File: src/rtl/mul8_seq.sv
// mul8_seq: sequential 8x8 multiplier built around a single 4x4 multiplier that
//   is time-shared over the four nibble partial products.
// Latency: out_valid rises 4 cycles after the accepting edge; issue interval is 6 cycles.
// Backpressure: p and out_valid hold in DONE until out_ready; in_ready only in IDLE.
//
// Ports:
//   clk        rising-edge clock
//   rst        synchronous active-high reset
//   in_valid   operand pair a/b presented       in_ready   accepting operands (IDLE)
//   a, b       8-bit multiplicand / multiplier
//   out_valid  p holds a completed product      out_ready  consumer takes p
//   p          16-bit product
//
// Configuration: define MUL8_SEQ_SIGNED_EN for two's-complement operands and
//   product; undefined (default) treats a, b, p as unsigned.

module mul8_seq (
  input  logic        clk,
  input  logic        rst,
  input  logic        in_valid,
  output logic        in_ready,
  input  logic [7:0]  a,
  input  logic [7:0]  b,
  output logic        out_valid,
  input  logic        out_ready,
  output logic [15:0] p
);

  typedef enum logic [1:0] {
    IDLE = 2'd0,
    STEP = 2'd1,
    DONE = 2'd2
  } state_t;

  state_t      state_q, state_d;
  logic [1:0]  sc_q, sc_d;
  logic [7:0]  a_q, a_d;
  logic [7:0]  b_q, b_d;
  logic [15:0] acc_q, acc_d;
  logic        neg_q, neg_d;

  // Operand conditioning at acceptance: STEP always works on magnitudes.
  logic [7:0] a_mag, b_mag;
  logic       neg_in;

`ifdef MUL8_SEQ_SIGNED_EN
  // |-128| = 0x80 fits in 8 unsigned bits, so no extra width is needed.
  assign a_mag  = a[7] ? (~a + 8'd1) : a;
  assign b_mag  = b[7] ? (~b + 8'd1) : b;
  assign neg_in = a[7] ^ b[7];
`else
  assign a_mag  = a;
  assign b_mag  = b;
  assign neg_in = 1'b0;
`endif

  // Nibble selection for the shared multiplier, indexed by the step counter.
  logic [3:0]  mx, my;
  logic [7:0]  pp;
  logic [15:0] pp_sh;
  logic [15:0] sum;

  always_comb begin
    mx = a_q[3:0];
    my = b_q[3:0];
    case (sc_q)
      2'd0: begin mx = a_q[3:0]; my = b_q[3:0]; end
      2'd1: begin mx = a_q[7:4]; my = b_q[3:0]; end
      2'd2: begin mx = a_q[3:0]; my = b_q[7:4]; end
      default: begin mx = a_q[7:4]; my = b_q[7:4]; end
    endcase
  end

  // The only multiply in the design: 4x4 -> 8 bits.
  assign pp = {4'b0000, mx} * {4'b0000, my};

  always_comb begin
    pp_sh = {8'h00, pp};
    case (sc_q)
      2'd0:    pp_sh = {8'h00, pp};
      2'd1,
      2'd2:    pp_sh = {4'h0, pp, 4'h0};
      default: pp_sh = {pp, 8'h00};
    endcase
  end

  // Modulo 2^16; the true magnitude product never overflows.
  assign sum = acc_q + pp_sh;

  always_comb begin
    state_d = state_q;
    sc_d    = sc_q;
    a_d     = a_q;
    b_d     = b_q;
    acc_d   = acc_q;
    neg_d   = neg_q;
    case (state_q)
      IDLE: begin
        if (in_valid) begin
          a_d     = a_mag;
          b_d     = b_mag;
          neg_d   = neg_in;
          acc_d   = 16'h0000;
          sc_d    = 2'd0;
          state_d = STEP;
        end
      end
      STEP: begin
        acc_d = sum;
        sc_d  = sc_q + 2'd1;
        if (sc_q == 2'd3) begin
          // Final add and sign fix-up share the same edge, keeping latency at 4.
          if (neg_q) begin
            acc_d = ~sum + 16'd1;
          end
          state_d = DONE;
        end
      end
      DONE: begin
        if (out_ready) begin
          state_d = IDLE;
        end
      end
      default: begin
        state_d = IDLE;
      end
    endcase
  end

  always_ff @(posedge clk) begin
    if (rst) begin
      state_q <= IDLE;
      sc_q    <= 2'd0;
      a_q     <= 8'h00;
      b_q     <= 8'h00;
      acc_q   <= 16'h0000;
      neg_q   <= 1'b0;
    end else begin
      state_q <= state_d;
      sc_q    <= sc_d;
      a_q     <= a_d;
      b_q     <= b_d;
      acc_q   <= acc_d;
      neg_q   <= neg_d;
    end
  end

  assign in_ready  = (state_q == IDLE);
  assign out_valid = (state_q == DONE);
  // p is the accumulator itself; outside DONE it is qualified by out_valid only.
  assign p         = acc_q;

endmodule
File: config.mk
export PLATFORM = ihp-sg13g2
export DESIGN_NAME = mul8_seq
export DESIGN_NICKNAME = d
export VERILOG_FILES = /design/src/rtl/mul8_seq.sv
export SDC_FILE = /design/constraint.sdc
export NUM_CORES = 1
export LEC_CHECK = 0
export BUFFER_PORTS_ARGS = -buffer_cell sg13g2_buf_4
export CORE_UTILIZATION = 30
export DETAILED_ROUTE_END_ITERATION = 10
export SLEW_MARGIN = 20
export SYNTH_ARGS = -nofsm -noshare
export SYNTH_HDL_FRONTEND = slang
export SYNTH_SLANG_ARGS = --single-unit
File: constraint.sdc
create_clock -name clk -period 8.4 [get_ports clk]
set_clock_uncertainty 0.05 [all_clocks]
set_input_delay 1.68 -clock clk [delete_from_list [all_inputs] [get_ports clk]]
set_output_delay 1.68 -clock clk [all_outputs]
set_load 0.05 [all_outputs]
-- Yosys cells after proc, flatten, opt, wreduce, memory -nomap -nowiden
Index checks and enable logic that the tools add are counted.
- bits in registers: 36
- input bits: 20
- output and inout bits: 18
- logic and storage cells: 36
- add/sub/neg operators: 2
- $mul: 1
- eq/ne operators: 8
- mux-type cells: 11
- reductions and logical operators: 9
- operators with widths (kind ; count):
    16-bit case mux with 2 select lines ; 2
    16-bit adder ; 1
    16-bit two-way mux ; 1
    4-bit by 4-bit multiplier with 8-bit output ; 1
    2-bit two-way mux ; 4
    4-bit two-way mux ; 2
    2-bit equality test (second input constant) ; 3
    2-bit case mux with 3 select lines ; 1
    2-bit OR reduction ; 3
    2-bit by 1-bit equality test with 1-bit output (second input constant) ; 2
    2-bit logical NOT ; 2
    2-bit inequality test (second input constant) ; 2
    2-bit case mux with 2 select lines ; 1
    2-bit AND reduction ; 2
    3-bit AND reduction ; 1
    2-bit by 1-bit adder with 2-bit output (second input constant) ; 1
    2-bit by 1-bit inequality test with 1-bit output (second input constant) ; 1
    2-bit nonzero test ; 1

-- Longest topological paths before layout
Gate-level depths: netlist of the first run.
- depth in word-level cells: 7
- depth in mapped cells: 25
- mapped depth without buffers: 18

-- Least setup slack after synthesis of the first run
No wires, ideal clock.
- path kind: reg2reg
- from: reg sc_q[1]
- to: reg acc_q[15] (netlist: p[15])
- library setup time: 0.126 ns
- arrival time: 2.873 ns
- required time: 8.224 ns
- setup slack: 5.352 ns
- cell stages (with the launch flop): 23
- path buffers: 4
- period minus slack after synthesis: 3.048 ns
- cells stage by stage: dfrbpq_1 -> buf_8 -> mux2_2 -> buf_8 -> buf_16 -> nand2_2 -> xnor2_1 -> a221oi_1 -> a21oi_1 -> nor4_2 -> nor2_2 -> a221oi_1 -> nand2b_2 -> o21ai_1 -> a22oi_1 -> buf_4 -> nor3_2 -> or4_1 -> a221oi_1 -> nor2_2 -> a221oi_1 -> a21o_1 -> nand3_1
- word-level cells in the longest chain between the ends: 7
- elaborated cells between the ends (all ways): 12
- classes of those cells: add/sub: 1; mul: 1; eq/ne: 2; mux: 4; reduce/logical: 4
- ends and longest elaborated chain (what ; line ; source):
    from (decl) ; 36 ; logic [1:0] sc_q, sc_d;
    from (signal assigned) ; 133 ; sc_q <= 2'd0;
    from (signal assigned) ; 140 ; sc_q <= sc_d;
    2-bit equality test, or another cell as far along ; 66, 79 ;
    2-bit OR reduction (no source line) ; -- ;
    4-bit two-way mux ; 66 ; case (sc_q)
    4-bit by 4-bit multiplier with 8-bit output ; 75 ; assign pp = {4'b0000, mx} * {4'b0000, my};
    16-bit case mux with 2 select lines (*) ; 79 ; case (sc_q)
    16-bit adder (*) ; 88 ; assign sum = acc_q + pp_sh;
    16-bit case mux with 2 select lines (*) ; 97 ; case (state_q)
    to (signal assigned) ; 136 ; acc_q <= 16'h0000;
    to (signal assigned) ; 143 ; acc_q <= acc_d;
    to (decl) ; 39 ; logic [15:0] acc_q, acc_d;
Mark *: on every way between the ends. The rest lies on a longest branch, timed or not.
A chain may end at the register's enable or synchronous reset.

-- Worst setup path in the final report of the first run
- from: reg sc_q[0]
- to: reg acc_q[15] (netlist: p[15])
The elaborated chain is that of the path after synthesis.

==> results of run 1 <==
## through the flow
step | setup slack, ps | cell area [sq um]
floorplan | 5350 | 6620
global placement | 4800 | 6860
detailed placement | 4640 | 6860
CTS | 4630 | 7090
global route | 4250 | 7090
finish | 4570 | 7090
## sequential cells by signal, summed over array words and instances, names as in the netlist
signal	count
sc_q	2
b_q	8
a_q	8
state_q	2
p	16
## where the power goes
part	total, mW	switching, mW	internal, mW
clock network	0.133	0.0518	0.0801
logic	0.0470	0.0286	0.0184
registers	0.241	0.00295	0.238
## Yosys cell counts, types with 8 or more instances
library cell,n
nand2b_1,13
mux2_1,8
dfrbpq_1,36
nand3b_1,13
a22oi_1,18
nor3_1,8
and3_1,8
nor2b_1,10
nor2_1,59
xnor2_1,12
and2_1,17
a21oi_1,52
inv_1,17
o21ai_1,48
a21o_1,13
nand3_1,10
nand2_1,78
buf_1,24
## critical path, cell delays in order (launching register included)
cell and delay, ps:
dfrbpq_1 270, mux2_2 180, buf_1 150, buf_1 190, a21o_1 140, a21o_1 110, nand3_1 270, mux2_1 230
o21ai_1 180, nor3_2 110, a221oi_1 230, or4_1 190, nand3b_1 100, a22oi_1 240, nor3_2 120, or4_1 230
a221oi_1 190, nor2_2 110, a221oi_1 190, a21o_1 150, nand3_1 70
## cell families after synthesis
kind of cell              synth area share
buffers and inverters               0.0890
AOI/OAI and AO/OA                    0.213
and+or+nand+nor                      0.343
other                              0.00114
muxes                               0.0354
xor gates and xnor gates            0.0411
DFF                                  0.277
## area by class of cell
| type | count | share of cell area |
|---|---|---|
| clock buffer | 9 | 0.0299 |
| inverter | 17 | 0.0130 |
| sequential | 36 | 0.249 |
| clock inverter | 4 | 0.00307 |
| timing repair buffer | 62 | 0.101 |
| multi-input combinational | 416 | 0.567 |
| tie | 36 | 0.0368 |
## layout by cell type (no fill, tap or decap), types with 12 or more instances in the layout
cell      netlist  final
o21ai_1        48     48
tiehi           1     36
and2_1         17     17
buf_4           3     37
nand2b_1       13     13
inv_1          17     21
a22oi_1        18     18
a21o_1         13     13
nor2_1         59     59
dfrbpq_1       36     36
nand3b_1       13     13
buf_1          24     25
a21oi_1        52     52
xnor2_1        12     12
nand2_1        78     78
## worst paths after layout
path | endpoint | slack, ps | startpoint
min | a_q[6] | 250 | a_q[6]
max | p[15] | 4570 | sc_q[0]
max reg2reg | p[15] | 4570 | sc_q[0]
min reg2reg | a_q[6] | 250 | a_q[6]
## layer usage
metal   share of wire  routed length [um]
Metal3           0.41                5330
Metal5        0.00046                   6
Metal2           0.55                7090
Metal4          0.044                 575
==> out/summary.txt, run 1 <==
Post-CTS Setup Bufs: 0
Post-DRT Antenna Nets: 0
Setup TNS Final: 0 ps
VDD IR max: 0.000942 V
Die area: 32600 sq um
Tot Pwr: 421 uW
Clock transition at path regs: 30 ps
Post-synthesis sequential area ratio: 0.277
Synth area leader: dfrbpq_1
DRC violations left: 0
CP arrival: 3830 ps
Gr usage total: 0.0545
Final GP Congestion: 0.482
# rows: 38
Top-area cell type share of the netlist area: 0.277
Overflow after GRT: 0
CP Launch Type: flop
Initial antenna violation count: 0
Fmax: 261 MHz
CTS Buf Count: 9
Vias per cell: 6.16
Total number of vias: 3573
Hold Path Stages: 2
Most used DFF post-synth: dfrbpq_1
Final hold vios: 0
Cts repair resizes: 0
Detail-routed net length per standard cell: 22.4 um
Pwr dens: 59.4 nW/um^2
Num ports: 38
First-pass GRT wire length: 21500 um
Final nets: 598
DR iter-0 viols: 215
CTS Sinks: 36
CTS tree: done
Multi-input logic area: 4020 sq um
Htree depth: 3
Unrepaired setup endpoints after global routing: no
Period Utilization, post-route: 0.456
Largest fanout on the critical path: 8
Die Wd: 181 um
Worst min-delay path class: reg -> reg
Synth warn: 1
DP Wirelength: 10600 um
Worst r2r path cells: 20
Height of the die: 181 um
FF/Latch Area: 1760 sq um
Synthesized instance count: 510
Max-cap viol count: 0
Status: complete, no violations
Global route hottest layer: Metal2
TAP cells: 0
Yosys cell types: 37
Metal2 GRT Util: 0.147
Setup Crit Path Kind: reg -> reg
Main area contributors after synthesis: dfrbpq_1, nand2_1, a21oi_1
Largest net degree at the start of global routing: 9
Metal3 Resource Use GR: 0.0789
Grt Metal4 use: 0
Worst EP required: 8400 ps
Lkg Pwr: 883 nW
Rel. slew slack: 0.861
TritonRoute pass-1 iters: 5
Core area: 20800 sq um
Crit path capture type: flop
Share of cells above drive strength 1: 0.0983
ANT cells: 0
Final worst hold slack: 251 ps
Wirelength, routed: 13000 um
Synth Register Bits: 36
Final setup fails: 0
Fin crit period: 3830 ps
Area growth syn-to-layout: 11.5%
Max-fanout violation count: 0
CTS max path bufs: 2
CTS Hold Bufs: 0
Finished Layout Cells: 580
Syn_area_per_cell: 12.5 sq um
Vias in the first global route: 3543
Root Buffer: buf_8
Port Buf Inserts: 37
Worst skew pair latency: 170 ps
Initial Utilization: 0.306
Max-slew violations: 0
# fillers: 1402
Fin util: 0.341
Slew @ Worst Pin: 347 ps
Inst Count DP: 567
Post-synthesis instance area: 6360 sq um
No activity file was read; power rests on OpenSTA's default activity.
==> inputs of run 2 (changes only) <==
clock period = 3.3 ns   (was 8.4 ns; I/O delays follow)
==> out/summary.txt, run 2 (synthesized netlist as in run 1, its figures left out) <==
Lkg Pwr: 851 nW (was 883 nW)
Largest net degree at the start of global routing: 9 (unchanged)
Gr usage total: 0.0551 (was 0.0545)
Post-DRT Antenna Nets: 0 (unchanged)
DRC violations left: 0 (unchanged)
# fillers: 1415 (was 1402)
CP max stage cell: mux2_2 (was dfrbpq_1)
Cell area after layout: 7610 sq um (was 7090 sq um)
DP Wirelength: 10700 um (was 10600 um)
Worst skew pair latency: 180 ps (was 170 ps)
Wirelength, routed: 13700 um (was 13000 um)
Final hold vios: 0 (unchanged)
Final worst hold slack: 248 ps (was 251 ps)
Final GP Congestion: 0.480 (was 0.482)
CTS Hold Bufs: 0 (unchanged)
Commonest non-fill, non-tap cell in the layout: nand2_1 (unchanged)
TAP cells: 0 (unchanged)
Share of cells above drive strength 1: 0.139 (was 0.0983)
Final setup fails: 0 (unchanged)
Final nets: 650 (was 598)
Vias in the first global route: 3515 (was 3543)
Initial Utilization: 0.306 (unchanged)
Max-fanout violation count: 0 (unchanged)
Largest fanout on the critical path: 7 (was 8)
Worst min-delay path class: reg -> reg (unchanged)
Metal3 routed WL: 5620 um (was 5330 um)
Max-slew violations: 0 (unchanged)
Root Buffer: buf_8 (unchanged)
# rows: 38 (unchanged)
Fin util: 0.366 (was 0.341)
CTS Sinks: 36 (unchanged)
Core area: 20800 sq um (unchanged)
CP Launch Type: flop (unchanged)
Die Wd: 181 um (unchanged)
Finished Layout Cells: 632 (was 580)
Most frequent cells in the layout: nand2_1, buf_1, nor2_1 (was nand2_1, nor2_1, a21oi_1)
Fmax: 311 MHz (was 261 MHz)
Area growth syn-to-layout: 19.7% (was 11.5%)
Setup TNS Final: 0 ps (unchanged)
Routed length on Metal4: 745 um (was 575 um)
TritonRoute pass-1 iters: 4 (was 5)
First-pass GRT wire length: 21500 um (about the same)
Total number of vias: 3839 (was 3573)
VDD IR max: 0.00165 V (was 0.000942 V)
Crit-path cells: mux2_2, and4_1, o21ai_1, nand3_1, mux2_1, o21ai_1, nor2_1, a221oi_1, o21ai_1, nand3b_1, a22oi_1, buf_2, nand3b_1, nand3_1, a221oi_1, nor2_2, buf_2, xnor2_1, o21ai_1, and3_1 (was mux2_2, buf_1, buf_1, a21o_1, a21o_1, nand3_1, mux2_1, o21ai_1, nor3_2, a221oi_1, or4_1, nand3b_1, a22oi_1, nor3_2, or4_1, a221oi_1, nor2_2, a221oi_1, a21o_1, nand3_1)
Placed Area: 6990 sq um (was 6860 sq um)
Status: complete, no violations (unchanged)
Most frequent CP cell: o21ai_1
Vias per cell: 6.07 (was 6.16)
CP arrival: 3230 ps (was 3830 ps)
Num ports: 38 (unchanged)
Initial antenna violation count: 0 (unchanged)
Inst Count DP: 584 (was 567)
Worst Path Buf+Inv: 2 (unchanged)
Overflow after GRT: 0 (unchanged)
Die area: 32600 sq um (unchanged)
Cell family with most CP delay: compound AO/OA/AOI/OAI gates (unchanged)
Height of the die: 181 um (unchanged)
Slew @ Worst Pin: 295 ps (was 347 ps)
Unrepaired setup endpoints after global routing: yes (was no)
CTS max path bufs: 2 (unchanged)
Pwr dens: 142 nW/um^2 (was 59.4 nW/um^2)
Port Buf Inserts: 37 (unchanged)
Max FFs per register: 16 (unchanged)
CTS Buf Count: 9 (unchanged)
Place WS: -58.8 ps (was 4640 ps)
DR iter-0 viols: 226 (was 215)
Detail-routed net length per standard cell: 21.7 um (was 22.4 um)
Crit path capture type: flop (unchanged)
Max-cap viol count: 0 (unchanged)
Fin crit period: 3220 ps (was 3830 ps)
Period Utilization, post-route: 0.975 (was 0.456)
Setup WS post-layout: 82.2 ps (was 4570 ps)
CTS tree: done (unchanged)
Htree depth: 3 (unchanged)
Worst EP required: 3310 ps (was 8400 ps)
Critical Path Max Stage Delay: 260 ps (was 270 ps)
Clock transition at path regs: 30 ps (about the same)
Tot Pwr: 1.08 mW (was 421 uW)
Setup Crit Path Kind: reg -> reg (unchanged)
WL Metal2: 7330 um (was 7090 um)
ANT cells: 0 (unchanged)
Rel. slew slack: 0.883 (was 0.861)
[run 2: worst register-to-register path, stage delays in order (launching register included)]
cell and delay (ps):
dfrbpq_2 210, mux2_2 260, and4_1 140, o21ai_1 130, nand3_1 200, mux2_1 180
o21ai_1 180, nor2_1 70, a221oi_1 230, o21ai_1 150, nand3b_1 130, a22oi_1 150
buf_2 140, nand3b_1 80, nand3_1 130, a221oi_1 140, nor2_2 80, buf_2 90
xnor2_1 110, o21ai_1 110, and3_1 120
[run 2: path summary, 6_finish.rpt]
check | slack, ps | startpoint | end | cells after the start
setup / recovery | 80 | sc_q[1] | p[14] | 20
hold / removal | 250 | b_q[1] | b_q[1] | 2
setup reg to reg | 80 | sc_q[1] | p[14] | 20
hold reg to reg | 250 | b_q[1] | b_q[1] | 2
[run 2: repair_timing]
action / CTS / global route
setup buffers: 6 / 29
pin swaps: 8 / 41
gates resized for setup: 2 / 29
gates cloned: 0 / 0
setup endpoints to repair: 3 / 6
[run 2: power by group]
part           switching (mW)  internal (mW)  total [mW]
clock                   0.128          0.203       0.332
combinational          0.0777         0.0577       0.135
sequential            0.00701          0.608       0.615
total                   0.213          0.869        1.08
[run 2: routing by layer]
metal / part of all wire / vias to the layer above / track usage
Metal4: 0.054 / 0 / 0.000137
Metal5: 0 / - / 0
Metal2: 0.54 / 1722 / 0.145
Metal3: 0.41 / 131 / 0.0823
Metal1: - / 1986 / -
[run 2: final cells by class]
cell class                      instances  area [sq um]  area share
Multi-Input combinational cell        416          4080       0.536
Sequential cell                        36          1770       0.232
Timing Repair Buffer                  114          1180       0.155
Tie cell                               36           261      0.0343
Clock buffer                            9           212      0.0279
Inverter                               17          92.5      0.0122
Clock inverter                          4          21.8     0.00286
